This run uses the IHP SG13G2 PDK with a modified .lib file. The gates' delay, capacitance and power values were changed, so the results differ from those of the original IHP SG13G2. The other PDK files (.lef, .gds, wire RC) are unchanged.

`config.mk`:
```
export PLATFORM = ihp-sg13g2
export DESIGN_NAME = bit_to_stream
export DESIGN_NICKNAME = d
export VERILOG_FILES = /design/src/rtl/bit_to_stream.sv
export SDC_FILE = /design/constraint.sdc
export NUM_CORES = 1
export LEC_CHECK = 0
export BUFFER_PORTS_ARGS = -buffer_cell sg13g2_buf_2
export CORE_UTILIZATION = 25
export CTS_BUF_LIST = sg13g2_buf_8
export CTS_CLUSTER_DIAMETER = 30
export DETAILED_ROUTE_END_ITERATION = 16
export LIB_FILES = /design/modified/sg13g2_stdcell_typ_1p20V_25C.lib
export SLEW_MARGIN = 20
export SYNTH_ARGS = -nofsm -noshare
export SYNTH_HDL_FRONTEND = slang
export SYNTH_SLANG_ARGS = --single-unit
export TNS_END_PERCENT = 30
```
`constraint.sdc`:
```
create_clock -name clk_gen -period 1.4 [get_ports clk_gen]
set_input_delay 0.42 -clock clk_gen [delete_from_list [all_inputs] [get_ports clk_gen]]
set_output_delay 0.42 -clock clk_gen [all_outputs]
set_load 0.02 [all_outputs]
```
`src/rtl/bit_to_stream.sv`:
```
// Bit-serial to word deserializer with valid/ready on both sides and a single output holding register.
// Define BIT_TO_STREAM_LSB_FIRST_EN to pack least significant bit first (default: MSB first).
module bit_to_stream #(
  parameter int WIDTH = 32
) (
  input  logic             clk_gen,
  input  logic             rstn,
  input  logic             align,
  input  logic             bits_in_tvalid,
  output logic             bits_in_tready,
  input  logic             bits_in_tdata,
  output logic             words_out_tvalid,
  input  logic             words_out_tready,
  output logic [WIDTH-1:0] words_out_tdata
);

  localparam int CNT_W = (WIDTH > 2) ? $clog2(WIDTH) : 1;
  localparam logic [CNT_W-1:0] CNT_LAST = CNT_W'(WIDTH - 1);

  logic [WIDTH-2:0] sr;
  logic [CNT_W-1:0] cnt;
  logic [WIDTH-1:0] out_data;
  logic             out_valid;

  logic             last_bit;
  logic             bit_beat;
  logic             word_beat;
  logic [WIDTH-1:0] packed_word;
  logic [WIDTH-2:0] sr_next;

  assign last_bit  = (cnt == CNT_LAST);
  assign bits_in_tready = rstn & ~align & (~last_bit | ~out_valid | words_out_tready);
  assign bit_beat  = bits_in_tvalid & bits_in_tready;
  assign word_beat = out_valid & words_out_tready;

  // packed_word doubles as the shifted register image, so WIDTH=2 needs no special slicing.
`ifdef BIT_TO_STREAM_LSB_FIRST_EN
  assign packed_word = {bits_in_tdata, sr};
  assign sr_next     = packed_word[WIDTH-1:1];
`else
  assign packed_word = {sr, bits_in_tdata};
  assign sr_next     = packed_word[WIDTH-2:0];
`endif

  always_ff @(posedge clk_gen) begin
    if (!rstn) begin
      sr        <= '0;
      cnt       <= '0;
      out_data  <= '0;
      out_valid <= 1'b0;
    end else begin
      if (align) begin
        sr  <= '0;
        cnt <= '0;
      end else if (bit_beat) begin
        if (last_bit) begin
          cnt <= '0;
        end else begin
          sr  <= sr_next;
          cnt <= cnt + 1'b1;
        end
      end

      // A completing word in the same cycle as a word beat simply replaces the held one.
      if (bit_beat && last_bit) begin
        out_data  <= packed_word;
        out_valid <= 1'b1;
      end else if (word_beat) begin
        out_valid <= 1'b0;
      end
    end
  end

  assign words_out_tvalid = out_valid;
  assign words_out_tdata  = out_data;

endmodule

```
`ihp-sg13g2_excerpts/config.mk`:
```
# Excerpt of ihp-sg13g2/config.mk
# A value set with ?= is a default, which the design's own settings replace.
export DONT_USE_CELLS += \
sg13g2_lgcp_1 \
sg13g2_sighold \
sg13g2_slgcp_1 \
sg13g2_dfrbp_2
export IO_PLACER_V ?= Metal2
export IO_PLACER_H ?= Metal3
export CORE_MARGIN ?= 17.5
export PLACE_DENSITY ?= 0.65
export MIN_ROUTING_LAYER    ?= Metal2
export MAX_ROUTING_LAYER    ?= Metal5
```
`ihp-sg13g2_excerpts/tech.lef`:
```
# Excerpt of ihp-sg13g2/lef/sg13g2_tech.lef
LAYER Metal1
  TYPE ROUTING ;
  DIRECTION HORIZONTAL ;
  PITCH 0.42 ;
  WIDTH 0.16 ;
END Metal1
LAYER Metal2
  TYPE ROUTING ;
  DIRECTION VERTICAL ;
  PITCH 0.48 ;
  WIDTH 0.20 ;
END Metal2
LAYER Metal3
  TYPE ROUTING ;
  DIRECTION HORIZONTAL ;
  PITCH 0.42 ;
  WIDTH 0.20 ;
END Metal3
LAYER Metal4
  TYPE ROUTING ;
  DIRECTION VERTICAL ;
  PITCH 0.48 ;
  WIDTH 0.20 ;
END Metal4
LAYER Metal5
  TYPE ROUTING ;
  DIRECTION HORIZONTAL ;
  PITCH 0.42 ;
  WIDTH 0.20 ;
END Metal5
# Excerpt of ihp-sg13g2/lef/sg13g2_stdcell.lef
SITE CoreSite
  CLASS CORE ;
  SIZE 0.48 BY 3.78 ;
END CoreSite
```
`ihp-sg13g2_excerpts/setRC.tcl`:
```
# Excerpt of ihp-sg13g2/setRC.tcl
# Resistance in kohm and capacitance in pF, per um of wire. Final timing uses extracted values instead.
set_layer_rc -layer Metal2 -resistance 2.53519E-03 -capacitance 1.69121E-04
set_layer_rc -layer Metal3 -resistance 1.54329E-03 -capacitance 1.82832E-04
set_layer_rc -layer Metal4 -resistance 6.31424E-04 -capacitance 1.66454E-04
set_layer_rc -layer Metal5 -resistance 6.84051E-04 -capacitance 8.57431E-05
set_wire_rc -signal -resistance 2.07259E-03 -capacitance 1.73072E-04
set_wire_rc -clock -resistance 2.48603E-03 -capacitance 1.44812E-04
```
`ihp-sg13g2_excerpts/modified/cells.lib`:
```
/* modified .lib (not the original values) */
/* Excerpt of the modified library that the flow read. Cells: for some kinds of gate, the type with
   the most total area after synthesis. Some cells of the worst setup path after synthesis are
   included. Delay tables are given for some arcs of that path, cut to the rows and columns near its
   slews and loads. Further tables are examples, with their first few index points only. Other
   cells, attributes and tables are omitted. */
/* /design/modified/sg13g2_stdcell_typ_1p20V_25C.lib (modified) */
library (sg13g2_stdcell_typ_1p20V_25C) {
  delay_model : table_lookup;
  capacitive_load_unit (1,pf);
  leakage_power_unit : "1pW";
  time_unit : "1ns";
  voltage_unit : "1V";
  input_threshold_pct_fall : 50;
  input_threshold_pct_rise : 50;
  nom_voltage : 1.2;
  output_threshold_pct_fall : 50;
  output_threshold_pct_rise : 50;
  slew_lower_threshold_pct_fall : 20;
  slew_lower_threshold_pct_rise : 20;
  slew_upper_threshold_pct_fall : 80;
  slew_upper_threshold_pct_rise : 80;
  power_lut_template (POWER_7x7ds1) {
    variable_1 : input_transition_time;
    variable_2 : total_output_net_capacitance;
  }
  lu_table_template (TIMING_DELAY_7x7ds1) {
    variable_1 : input_net_transition;
    variable_2 : total_output_net_capacitance;
  }
  power_lut_template (passive_POWER_7x1ds1) {
    variable_1 : input_transition_time;
  }
  cell (sg13g2_a21oi_1) {
    area : 9.072;
    cell_leakage_power : 74.41;
    pin (Y) {
      direction : "output";
      function : "!((A1*A2)+B1)";
      timing () {
        related_pin : "A1";
        timing_sense : negative_unate;
        timing_type : combinational;
        cell_rise (TIMING_DELAY_7x7ds1) {
          index_1 ("0.0186, 0.0966, 0.174");
          index_2 ("0.001, 0.0234");
          values ( \
            "0.0694271, 0.26448", \
            "0.107519, 0.31252", \
            "0.12837, 0.352909" \
          );
        }
      }
      internal_power () {
        related_pin : "B1";
        rise_power (POWER_7x7ds1) {
          index_1 ("0.0186, 0.0966");
          index_2 ("0.001, 0.0234");
          values ( \
            "0.00255754, 0.00306783", \
            "0.00248975, 0.00278401" \
          );
        }
      }
    }
    pin (A1) {
      direction : "input";
      capacitance : 0.00262211;
    }
    pin (A2) {
      direction : "input";
      capacitance : 0.00265306;
    }
    pin (B1) {
      direction : "input";
      capacitance : 0.00250411;
    }
  }
  cell (sg13g2_and3_1) {
    area : 12.7008;
    cell_leakage_power : 142.262;
    pin (X) {
      direction : "output";
      function : "(A*B*C)";
      timing () {
        related_pin : "A";
        timing_sense : positive_unate;
        timing_type : combinational;
        cell_rise (TIMING_DELAY_7x7ds1) {
          index_1 ("0.0186, 0.0966, 0.174");
          index_2 ("0.001, 0.0234");
          values ( \
            "0.11777, 0.216815", \
            "0.159427, 0.259142", \
            "0.189752, 0.291478" \
          );
        }
      }
    }
    pin (A) {
      direction : "input";
      capacitance : 0.00327108;
    }
    pin (B) {
      direction : "input";
      capacitance : 0.00324359;
    }
    pin (C) {
      direction : "input";
      capacitance : 0.003254;
    }
  }
  cell (sg13g2_buf_1) {
    area : 7.2576;
    cell_leakage_power : 69.4997;
    pin (X) {
      direction : "output";
      function : "A";
      timing () {
        related_pin : "A";
        timing_sense : positive_unate;
        timing_type : combinational;
        cell_rise (TIMING_DELAY_7x7ds1) {
          index_1 ("0.0186, 0.0966");
          index_2 ("0.001, 0.0234, 0.039");
          values ( \
            "0.0606351, 0.140684, 0.193847", \
            "0.101229, 0.182058, 0.235307" \
          );
        }
      }
    }
    pin (A) {
      direction : "input";
      capacitance : 0.00282924;
    }
  }
  cell (sg13g2_dfrbpq_1) {
    area : 48.9888;
    cell_leakage_power : 479.885;
    pin (Q) {
      direction : "output";
      function : "IQ";
      timing () {
        related_pin : "CLK";
        timing_sense : non_unate;
        timing_type : rising_edge;
        cell_rise (TIMING_DELAY_7x7ds1) {
          index_1 ("0.0186, 0.0966");
          index_2 ("0.001, 0.0234, 0.039");
          values ( \
            "0.161001, 0.228203, 0.272818", \
            "0.199699, 0.267493, 0.312228" \
          );
        }
      }
    }
    pin (CLK) {
      direction : "input";
      capacitance : 0.0026035;
      internal_power () {
        rise_power (passive_POWER_7x1ds1) {
          index_1 ("0.0186, 0.0966, 0.174");
          values ( \
            "0.0153551, 0.0148181, 0.0148548" \
          );
        }
      }
    }
    pin (D) {
      direction : "input";
      capacitance : 0.00133444;
    }
    pin (RESET_B) {
      direction : "input";
      capacitance : 0.00478146;
    }
    ff (IQ,IQN) {
      clear : "RESET_B'";
      clocked_on : "CLK";
      next_state : "D";
    }
  }
  cell (sg13g2_inv_1) {
    area : 5.4432;
    cell_leakage_power : 55.4428;
    pin (Y) {
      direction : "output";
      function : "!(A)";
      timing () {
        related_pin : "A";
        timing_sense : negative_unate;
        timing_type : combinational;
        cell_rise (TIMING_DELAY_7x7ds1) {
          index_1 ("0.0186, 0.0966");
          index_2 ("0.001, 0.0234");
          values ( \
            "0.0296132, 0.122252", \
            "0.0573601, 0.183426" \
          );
        }
      }
    }
    pin (A) {
      direction : "input";
      capacitance : 0.00266673;
    }
  }
  cell (sg13g2_nand2_1) {
    area : 7.2576;
    cell_leakage_power : 71.4961;
    pin (Y) {
      direction : "output";
      function : "!(A*B)";
      internal_power () {
        related_pin : "B";
        rise_power (POWER_7x7ds1) {
          index_1 ("0.0186, 0.0966, 0.174");
          index_2 ("0.001, 0.0234");
          values ( \
            "0.0025895, 0.00278536", \
            "0.00238699, 0.00260465", \
            "0.00254143, 0.00252279" \
          );
        }
      }
    }
    pin (A) {
      direction : "input";
      capacitance : 0.00303023;
    }
    pin (B) {
      direction : "input";
      capacitance : 0.00312703;
    }
  }
  cell (sg13g2_nand2b_1) {
    area : 9.072;
    pin (Y) {
      direction : "output";
      function : "!(!A_N*B)";
      timing () {
        related_pin : "A_N";
        timing_sense : positive_unate;
        timing_type : combinational;
        cell_fall (TIMING_DELAY_7x7ds1) {
          index_1 ("0.0186, 0.0966, 0.174");
          index_2 ("0.001, 0.0234");
          values ( \
            "0.0682888, 0.172968", \
            "0.103395, 0.208721", \
            "0.125176, 0.230825" \
          );
        }
      }
    }
    pin (A_N) {
      direction : "input";
      capacitance : 0.00235429;
    }
    pin (B) {
      direction : "input";
      capacitance : 0.00317664;
    }
  }
  cell (sg13g2_nor2_1) {
    area : 7.2576;
    pin (Y) {
      direction : "output";
      function : "!(A+B)";
      timing () {
        related_pin : "B";
        timing_sense : negative_unate;
        timing_type : combinational;
        cell_fall (TIMING_DELAY_7x7ds1) {
          index_1 ("0.3294, 0.6408");
          index_2 ("0.001, 0.0234");
          values ( \
            "0.104681, 0.31245", \
            "0.132732, 0.426793" \
          );
        }
      }
    }
    pin (A) {
      direction : "input";
      capacitance : 0.00361841;
    }
    pin (B) {
      direction : "input";
      capacitance : 0.00347368;
    }
  }
  cell (sg13g2_nor3_1) {
    area : 9.072;
    cell_leakage_power : 116.953;
    pin (Y) {
      direction : "output";
      function : "!(A+B+C)";
      timing () {
        related_pin : "A";
        timing_sense : negative_unate;
        timing_type : combinational;
        cell_rise (TIMING_DELAY_7x7ds1) {
          index_1 ("0.0186, 0.0966, 0.174, 0.3294");
          index_2 ("0.001, 0.0234");
          values ( \
            "0.116685, 0.418915", \
            "0.155557, 0.460536", \
            "0.179164, 0.493518", \
            "0.210716, 0.55331" \
          );
        }
      }
    }
    pin (A) {
      direction : "input";
      capacitance : 0.00358307;
    }
    pin (B) {
      direction : "input";
      capacitance : 0.00359649;
    }
    pin (C) {
      direction : "input";
      capacitance : 0.00344952;
    }
  }
  cell (sg13g2_o21ai_1) {
    area : 9.072;
    cell_leakage_power : 143.103;
    pin (Y) {
      direction : "output";
      function : "!((A1+A2)*B1)";
      timing () {
        related_pin : "A1";
        timing_sense : negative_unate;
        timing_type : combinational;
        cell_rise (TIMING_DELAY_7x7ds1) {
          index_1 ("0.0186, 0.0966, 0.174");
          index_2 ("0.001, 0.0234");
          values ( \
            "0.0728572, 0.243753", \
            "0.10393, 0.279075", \
            "0.124134, 0.309304" \
          );
        }
      }
    }
    pin (A1) {
      direction : "input";
      capacitance : 0.00293325;
    }
    pin (A2) {
      direction : "input";
      capacitance : 0.00290632;
    }
    pin (B1) {
      direction : "input";
      capacitance : 0.00279238;
    }
  }
  cell (sg13g2_tiehi) {
    area : 7.2576;
    cell_leakage_power : 40.0656;
    pin (L_HI) {
      direction : "output";
      function : "1";
    }
  }
}
```
The following results are with the modified .lib, not the original.
Yosys cells after proc, flatten, opt, wreduce, memory -nomap -nowiden --
Cells that the tools add are included.
Word-level totals: bits in registers 69, input port bits 6
Operators by class: $add $sub $neg 1, mux-type cells 3, reduce and logical (&&, ||, !) cells 4, bitwise logic cells 10, eq/ne operators 1
Operator list (count):
- adder 5 x 1 -> 5 bit (second input constant) | 1
- == test 5 bit (second input constant) | 1
- 2-to-1 mux 5 bit | 1
- AND 1 bit | 4
- NOT 1 bit | 4
- 2-to-1 mux 1 bit | 2
- bitwise OR 1 bit | 2
- AND reduction 2 bit | 1
- nonzero test 2 bit | 1
- OR reduction 2 bit | 1
- logical AND 1 bit | 1

Longest topological paths before layout --
depth in word-level cells 8, mapped depth 6, gate-level depth less buffers 4

Worst setup path before layout --
No wires, ideal clock.
kind input to output, from input words_out_tready, to output bits_in_tready, cell stages on the path 3, buffers on the path 0, path slack -176 ps, arrival time 1156 ps, data required time 980 ps, cells stage by stage nand2b_1 -> nor3_1 -> nor2_1
On the way: cells in the longest elaborated chain, start to end 2
RTL lines:
- start: declaration | line 13 | input logic words_out_tready,
- bitwise OR 1 bit | line 32 | assign bits_in_tready = rstn & ~align & (~last_bit | ~out_valid | words_out_tready);
- AND 1 bit | line 32
- end: declaration | line 10 | output logic bits_in_tready,
Every way passes these cells.

Worst setup path in the final report --
from register cnt[4], to output bits_in_tready
On the way: cells in the longest elaborated chain, start to end 5
RTL lines:
- start: declaration | line 21 | logic [CNT_W-1:0] cnt;
- start signal: assignment | line 60 | cnt <= cnt + 1'b1;
- == test 5 bit | line 31 | assign last_bit = (cnt == CNT_LAST);
- NOT 1 bit (no source line)
- bitwise OR 1 bit (2 in series) | line 32
- AND 1 bit | line 32
Every way passes these cells.

Use of the excerpt's cells after synthesis --
Cells by type:
- dfrbpq_1 | count 69, area of all instances 3380.2 sq um
- nand2_1 | count 96, area of all instances 696.7 sq um
- a21oi_1 | count 37, area of all instances 335.7 sq um
- o21ai_1 | count 36, area of all instances 326.6 sq um
- buf_1 | count 16, area of all instances 116.1 sq um
- nor3_1 | count 4, area of all instances 36.3 sq um
- and3_1 | count 2, area of all instances 25.4 sq um
- nor2_1 | count 3, area of all instances 21.8 sq um
- nand2b_1 | count 2, area of all instances 18.1 sq um
- inv_1 | count 2, area of all instances 10.9 sq um
- tiehi | count 1, area of all instances 7.3 sq um
- other types (11) | count 50, area of all instances 499.0 sq um
- all cells | count 318, area of all instances 5474.0 sq um

Cell delays on the worst setup path before layout --
No wires, ideal clock.
Start of the path: kind input to output, arrival at the input port 0.4200 ns
Arcs:
- nand2b_1 | pins A_N -> Y, edge in and out fall -> fall, slew at the input 0.0000 ns, fanout 4, load capacitance 0.0125 pF, arc delay 0.1137 ns
- nor3_1 | pins A -> Y, edge in and out fall -> rise, slew at the input 0.1017 ns, fanout 4, load capacitance 0.0142 pF, arc delay 0.3376 ns
- nor2_1 | pins B -> Y, edge in and out rise -> fall, slew at the input 0.3399 ns, fanout 1, load capacitance 0.0200 pF, arc delay 0.2843 ns
End of the path: arrival time 1.1556 ns, data required time 0.9800 ns, path slack -0.1756 ns

The following results are with the modified .lib, not the original.
==> out/qor.txt <==
Reg-to-reg slack, setup - 0.08 ns
Cells after Synth - 318
Leak - 0.6277 uW
RR Startpoint - cnt[4]$_SDFFE_PP0P_
Fmax - 639.1 MHz
Seq/Total Area, Yosys - 0.6175
Avg WL per Cell - 21.41 um
Slew HR - 0.9025
HP Start - words_out_tdata[11]$_SDFFE_PN0P_
Worst R2R End - words_out_tdata[4]$_SDFFE_PN0P_
Antenna violations before repair - 0
YS warnings - 1
Clock Root Buffer - buf_8
Fillers - 1,402
Hold Fails Final Rpt - 0
GR Overflow Total - 0
Ratio of cells with drive above 1 in the final layout - 0.2061
Routability cong. - 0.4611
Setup violators final - 1
Max VDD drop - 7725 uV
# clock sinks - 69
DP Cell Count - 450
Area of the multi-input gates - 1903 um^2
DR vias - 2,520
Worst setup margin - -0.1647 ns
DRC Markers - 0
Max incr delay on CP - 0.23 ns
CTS tree - built
WS Path Type - flop to primary output
Final non-filler cell total - 490
Fin crit period - 1.565 ns
Combinational power share - 0.025
WHS Path Cells - 2
CTS Buf Count - 17
Tapcell Cnt - 0
FP Rows - 38
Storage element area - 3389 um^2
Crit-path cells - nand3_1, nor3_2, nor2_2, buf_2
Violated checks - fanout limit, setup timing
Max-cap violations - 0
Area share of the largest cell type after synthesis - 0.6175
DRT iter0 DRCs - 105
RSZ-0062 raised after global routing - yes
Synth Area per Inst - 17.21 um^2
Unique masters post-synth - 22
CP Max Fanout - 2
Final Max Slew Viols - 0
Final HPWL DP - 7985 um
CP max stage cell - nor3_2
Tot GR Track Use - 0.04424
Vias in the first global route - 2,657
P per Cell Area - 724.2 nW/um^2
Post-Route WL - 10,490 um
Switching part of the total - 0.1251
Synth top area cells - dfrbpq_1 (62%), nand2_1 (13%), a21oi_1 (6.1%), o21ai_1 (6.0%), nand3_1 (4.5%)
Largest net degree at the start of global routing - 17
Layout area overhead - 33.64%
Status - finished, violations left
Die height - 183.0 um
Tcrit/Tclk final - 1.118
Worst hold endpoint - words_out_tdata[11]$_SDFFE_PN0P_
Core area - 21,170 um^2
Clock latency on the worst-skew pair - 0.31 ns
Drt via density - 5.143
Most frequent cells in the layout - nand2_1 (95), tiehi (69), dfrbpq_1 (64)
Startpoint class of the critical path - flop
#FFs+latches synth - 69
Ports - 40
Synth area leader - dfrbpq_1
Longest Clk Path Bufs - 2
Reg2Reg Depth - 7
H-tree levels - 4
Worst EP arrival - 1.14 ns
Required time of the worst setup path - 0.98 ns
N_diodes - 0
Total chip power - 5298 uW
Clk pwr share - 0.275
Internal power - 4634 uW
Net Switching - 663.0 uW
DRT Pass-1 Iters - 6
First-pass GRT wire length - 16,630 um
Reg power frac - 0.700
Most common cell after layout, fill and taps aside - nand2_1
Initial Util - 0.2586
Pre-CTS WS - -0.1544 ns
Die W - 183.0 um
CTS clock-pin slew for the worst setup and hold paths - 0.04 ns
Total Nets Final - 487
Remaining antenna violation count - 0
Worst Skew - 0.005797 ns
Hold Path Class - flop to flop
Mapped Area - 5474 um^2
Overall die area - 33,480 um^2
Number of max-fanout violations in the final report - 1
Fin Setup TNS - -0.1647 ns
Worst slew pin tran - 0.2445 ns
Input/output buffers - 39
CP endpoint kind - primary output
Final core occ - 0.3456
==> worst max-delay path, delay by kind of cell, from the launching register on <==
family | cells | cell delay (ns)
buf+inv | 1 | 0.15
flops | 1 | 0.20
simple gates | 3 | 0.49
==> per-stage QoR <==
stage          hold slack [ns]  instance area (um^2)
3_5_place_dp            0.3021                  6677
6_report                0.3082                  7316
5_1_grt                 0.3072                  7316
3_3_place_gp            0.2958                  6677
2_1_floorplan           0.2793                  5978
4_1_cts                 0.3112                  7236
==> flip-flops by register name (all words and copies together) (netlist names) <==
name / cells
cnt: 5
sr: 31
words_out_tdata: 32
words_out_tvalid: 1
==> kinds of logic after synthesis <==
kind of cell,after synthesis,share of synthesized area
simple gates,149,0.2207
flops,69,0.6175
other cells,1,0.001326
compound gates,73,0.1210
buf+inv,26,0.03944
==> final cells by class <==
| type | instances | share of cell area |
|---|---|---|
| Sequential cell | 69 | 0.4633 |
| Multi-Input combinational cell | 222 | 0.2602 |
| Timing Repair Buffer | 100 | 0.1436 |
| Clock inverter | 11 | 0.008185 |
| Tie cell | 69 | 0.06845 |
| Inverter | 2 | 0.001488 |
| Clock buffer | 17 | 0.05481 |
==> power by group through the flow <==
stage	Clock (uW)	Combinational (uW)	Sequential (uW)
floorplan	0	63.4	3750
global placement	0	122	3750
detailed placement	0	123	3750
CTS	1490	125	3710
global route	1590	147	3700
finish	1460	132	3710
==> metal layers <==
layer   vias up  GRT usage  routed length [um]
Metal1     1401          -                   -
Metal2     1086     0.1088                5765
Metal3       33    0.07203                4627
Metal4        0          0                  99
Metal5        -          0                   0
==> synthesized netlist by cell type <==
| master | n |
|---|---|
| dfrbpq_1 | 69 |
| nor2b_1 | 1 |
| nor2b_2 | 1 |
| buf_4 | 3 |
| nand3b_1 | 1 |
| o21ai_1 | 36 |
| and4_1 | 1 |
| buf_2 | 5 |
| nand2b_1 | 2 |
| nor3_1 | 4 |
| nor2_1 | 3 |
| and3_1 | 2 |
| inv_1 | 2 |
| nand3_1 | 27 |
| nand4_1 | 7 |
| and2_2 | 1 |
| nand2_1 | 96 |
| nor2_2 | 1 |
| buf_1 | 16 |
| and2_1 | 2 |
| tiehi | 1 |
| a21oi_1 | 37 |
==> worst max-delay path by stage <==
stage | start | endpoint | slack (ns)
2_1_floorplan | rstn | words_out_tdata[10]$_SDFFE_PN0P_ | 0.001
3_3_place_gp | rstn | words_out_tdata[4]$_SDFFE_PN0P_ | -0.14
3_5_place_dp | rstn | words_out_tdata[13]$_SDFFE_PN0P_ | -0.15
4_1_cts | cnt[4]$_SDFFE_PP0P_ | bits_in_tready | -0.17
5_1_grt | cnt[4]$_SDFFE_PP0P_ | bits_in_tready | -0.27
6_report | cnt[4]$_SDFFE_PP0P_ | bits_in_tready | -0.16
==> timing repair <==
action | CTS | global route
hold buffers | 0 | 0
endpoints found under the setup margin | 8 | 56
resized for setup | 11 | 9
pin swaps | 6 | 6
cloned | 0 | 0
setup buffers | 7 | 6
Power figures use the tool's default switching activity.
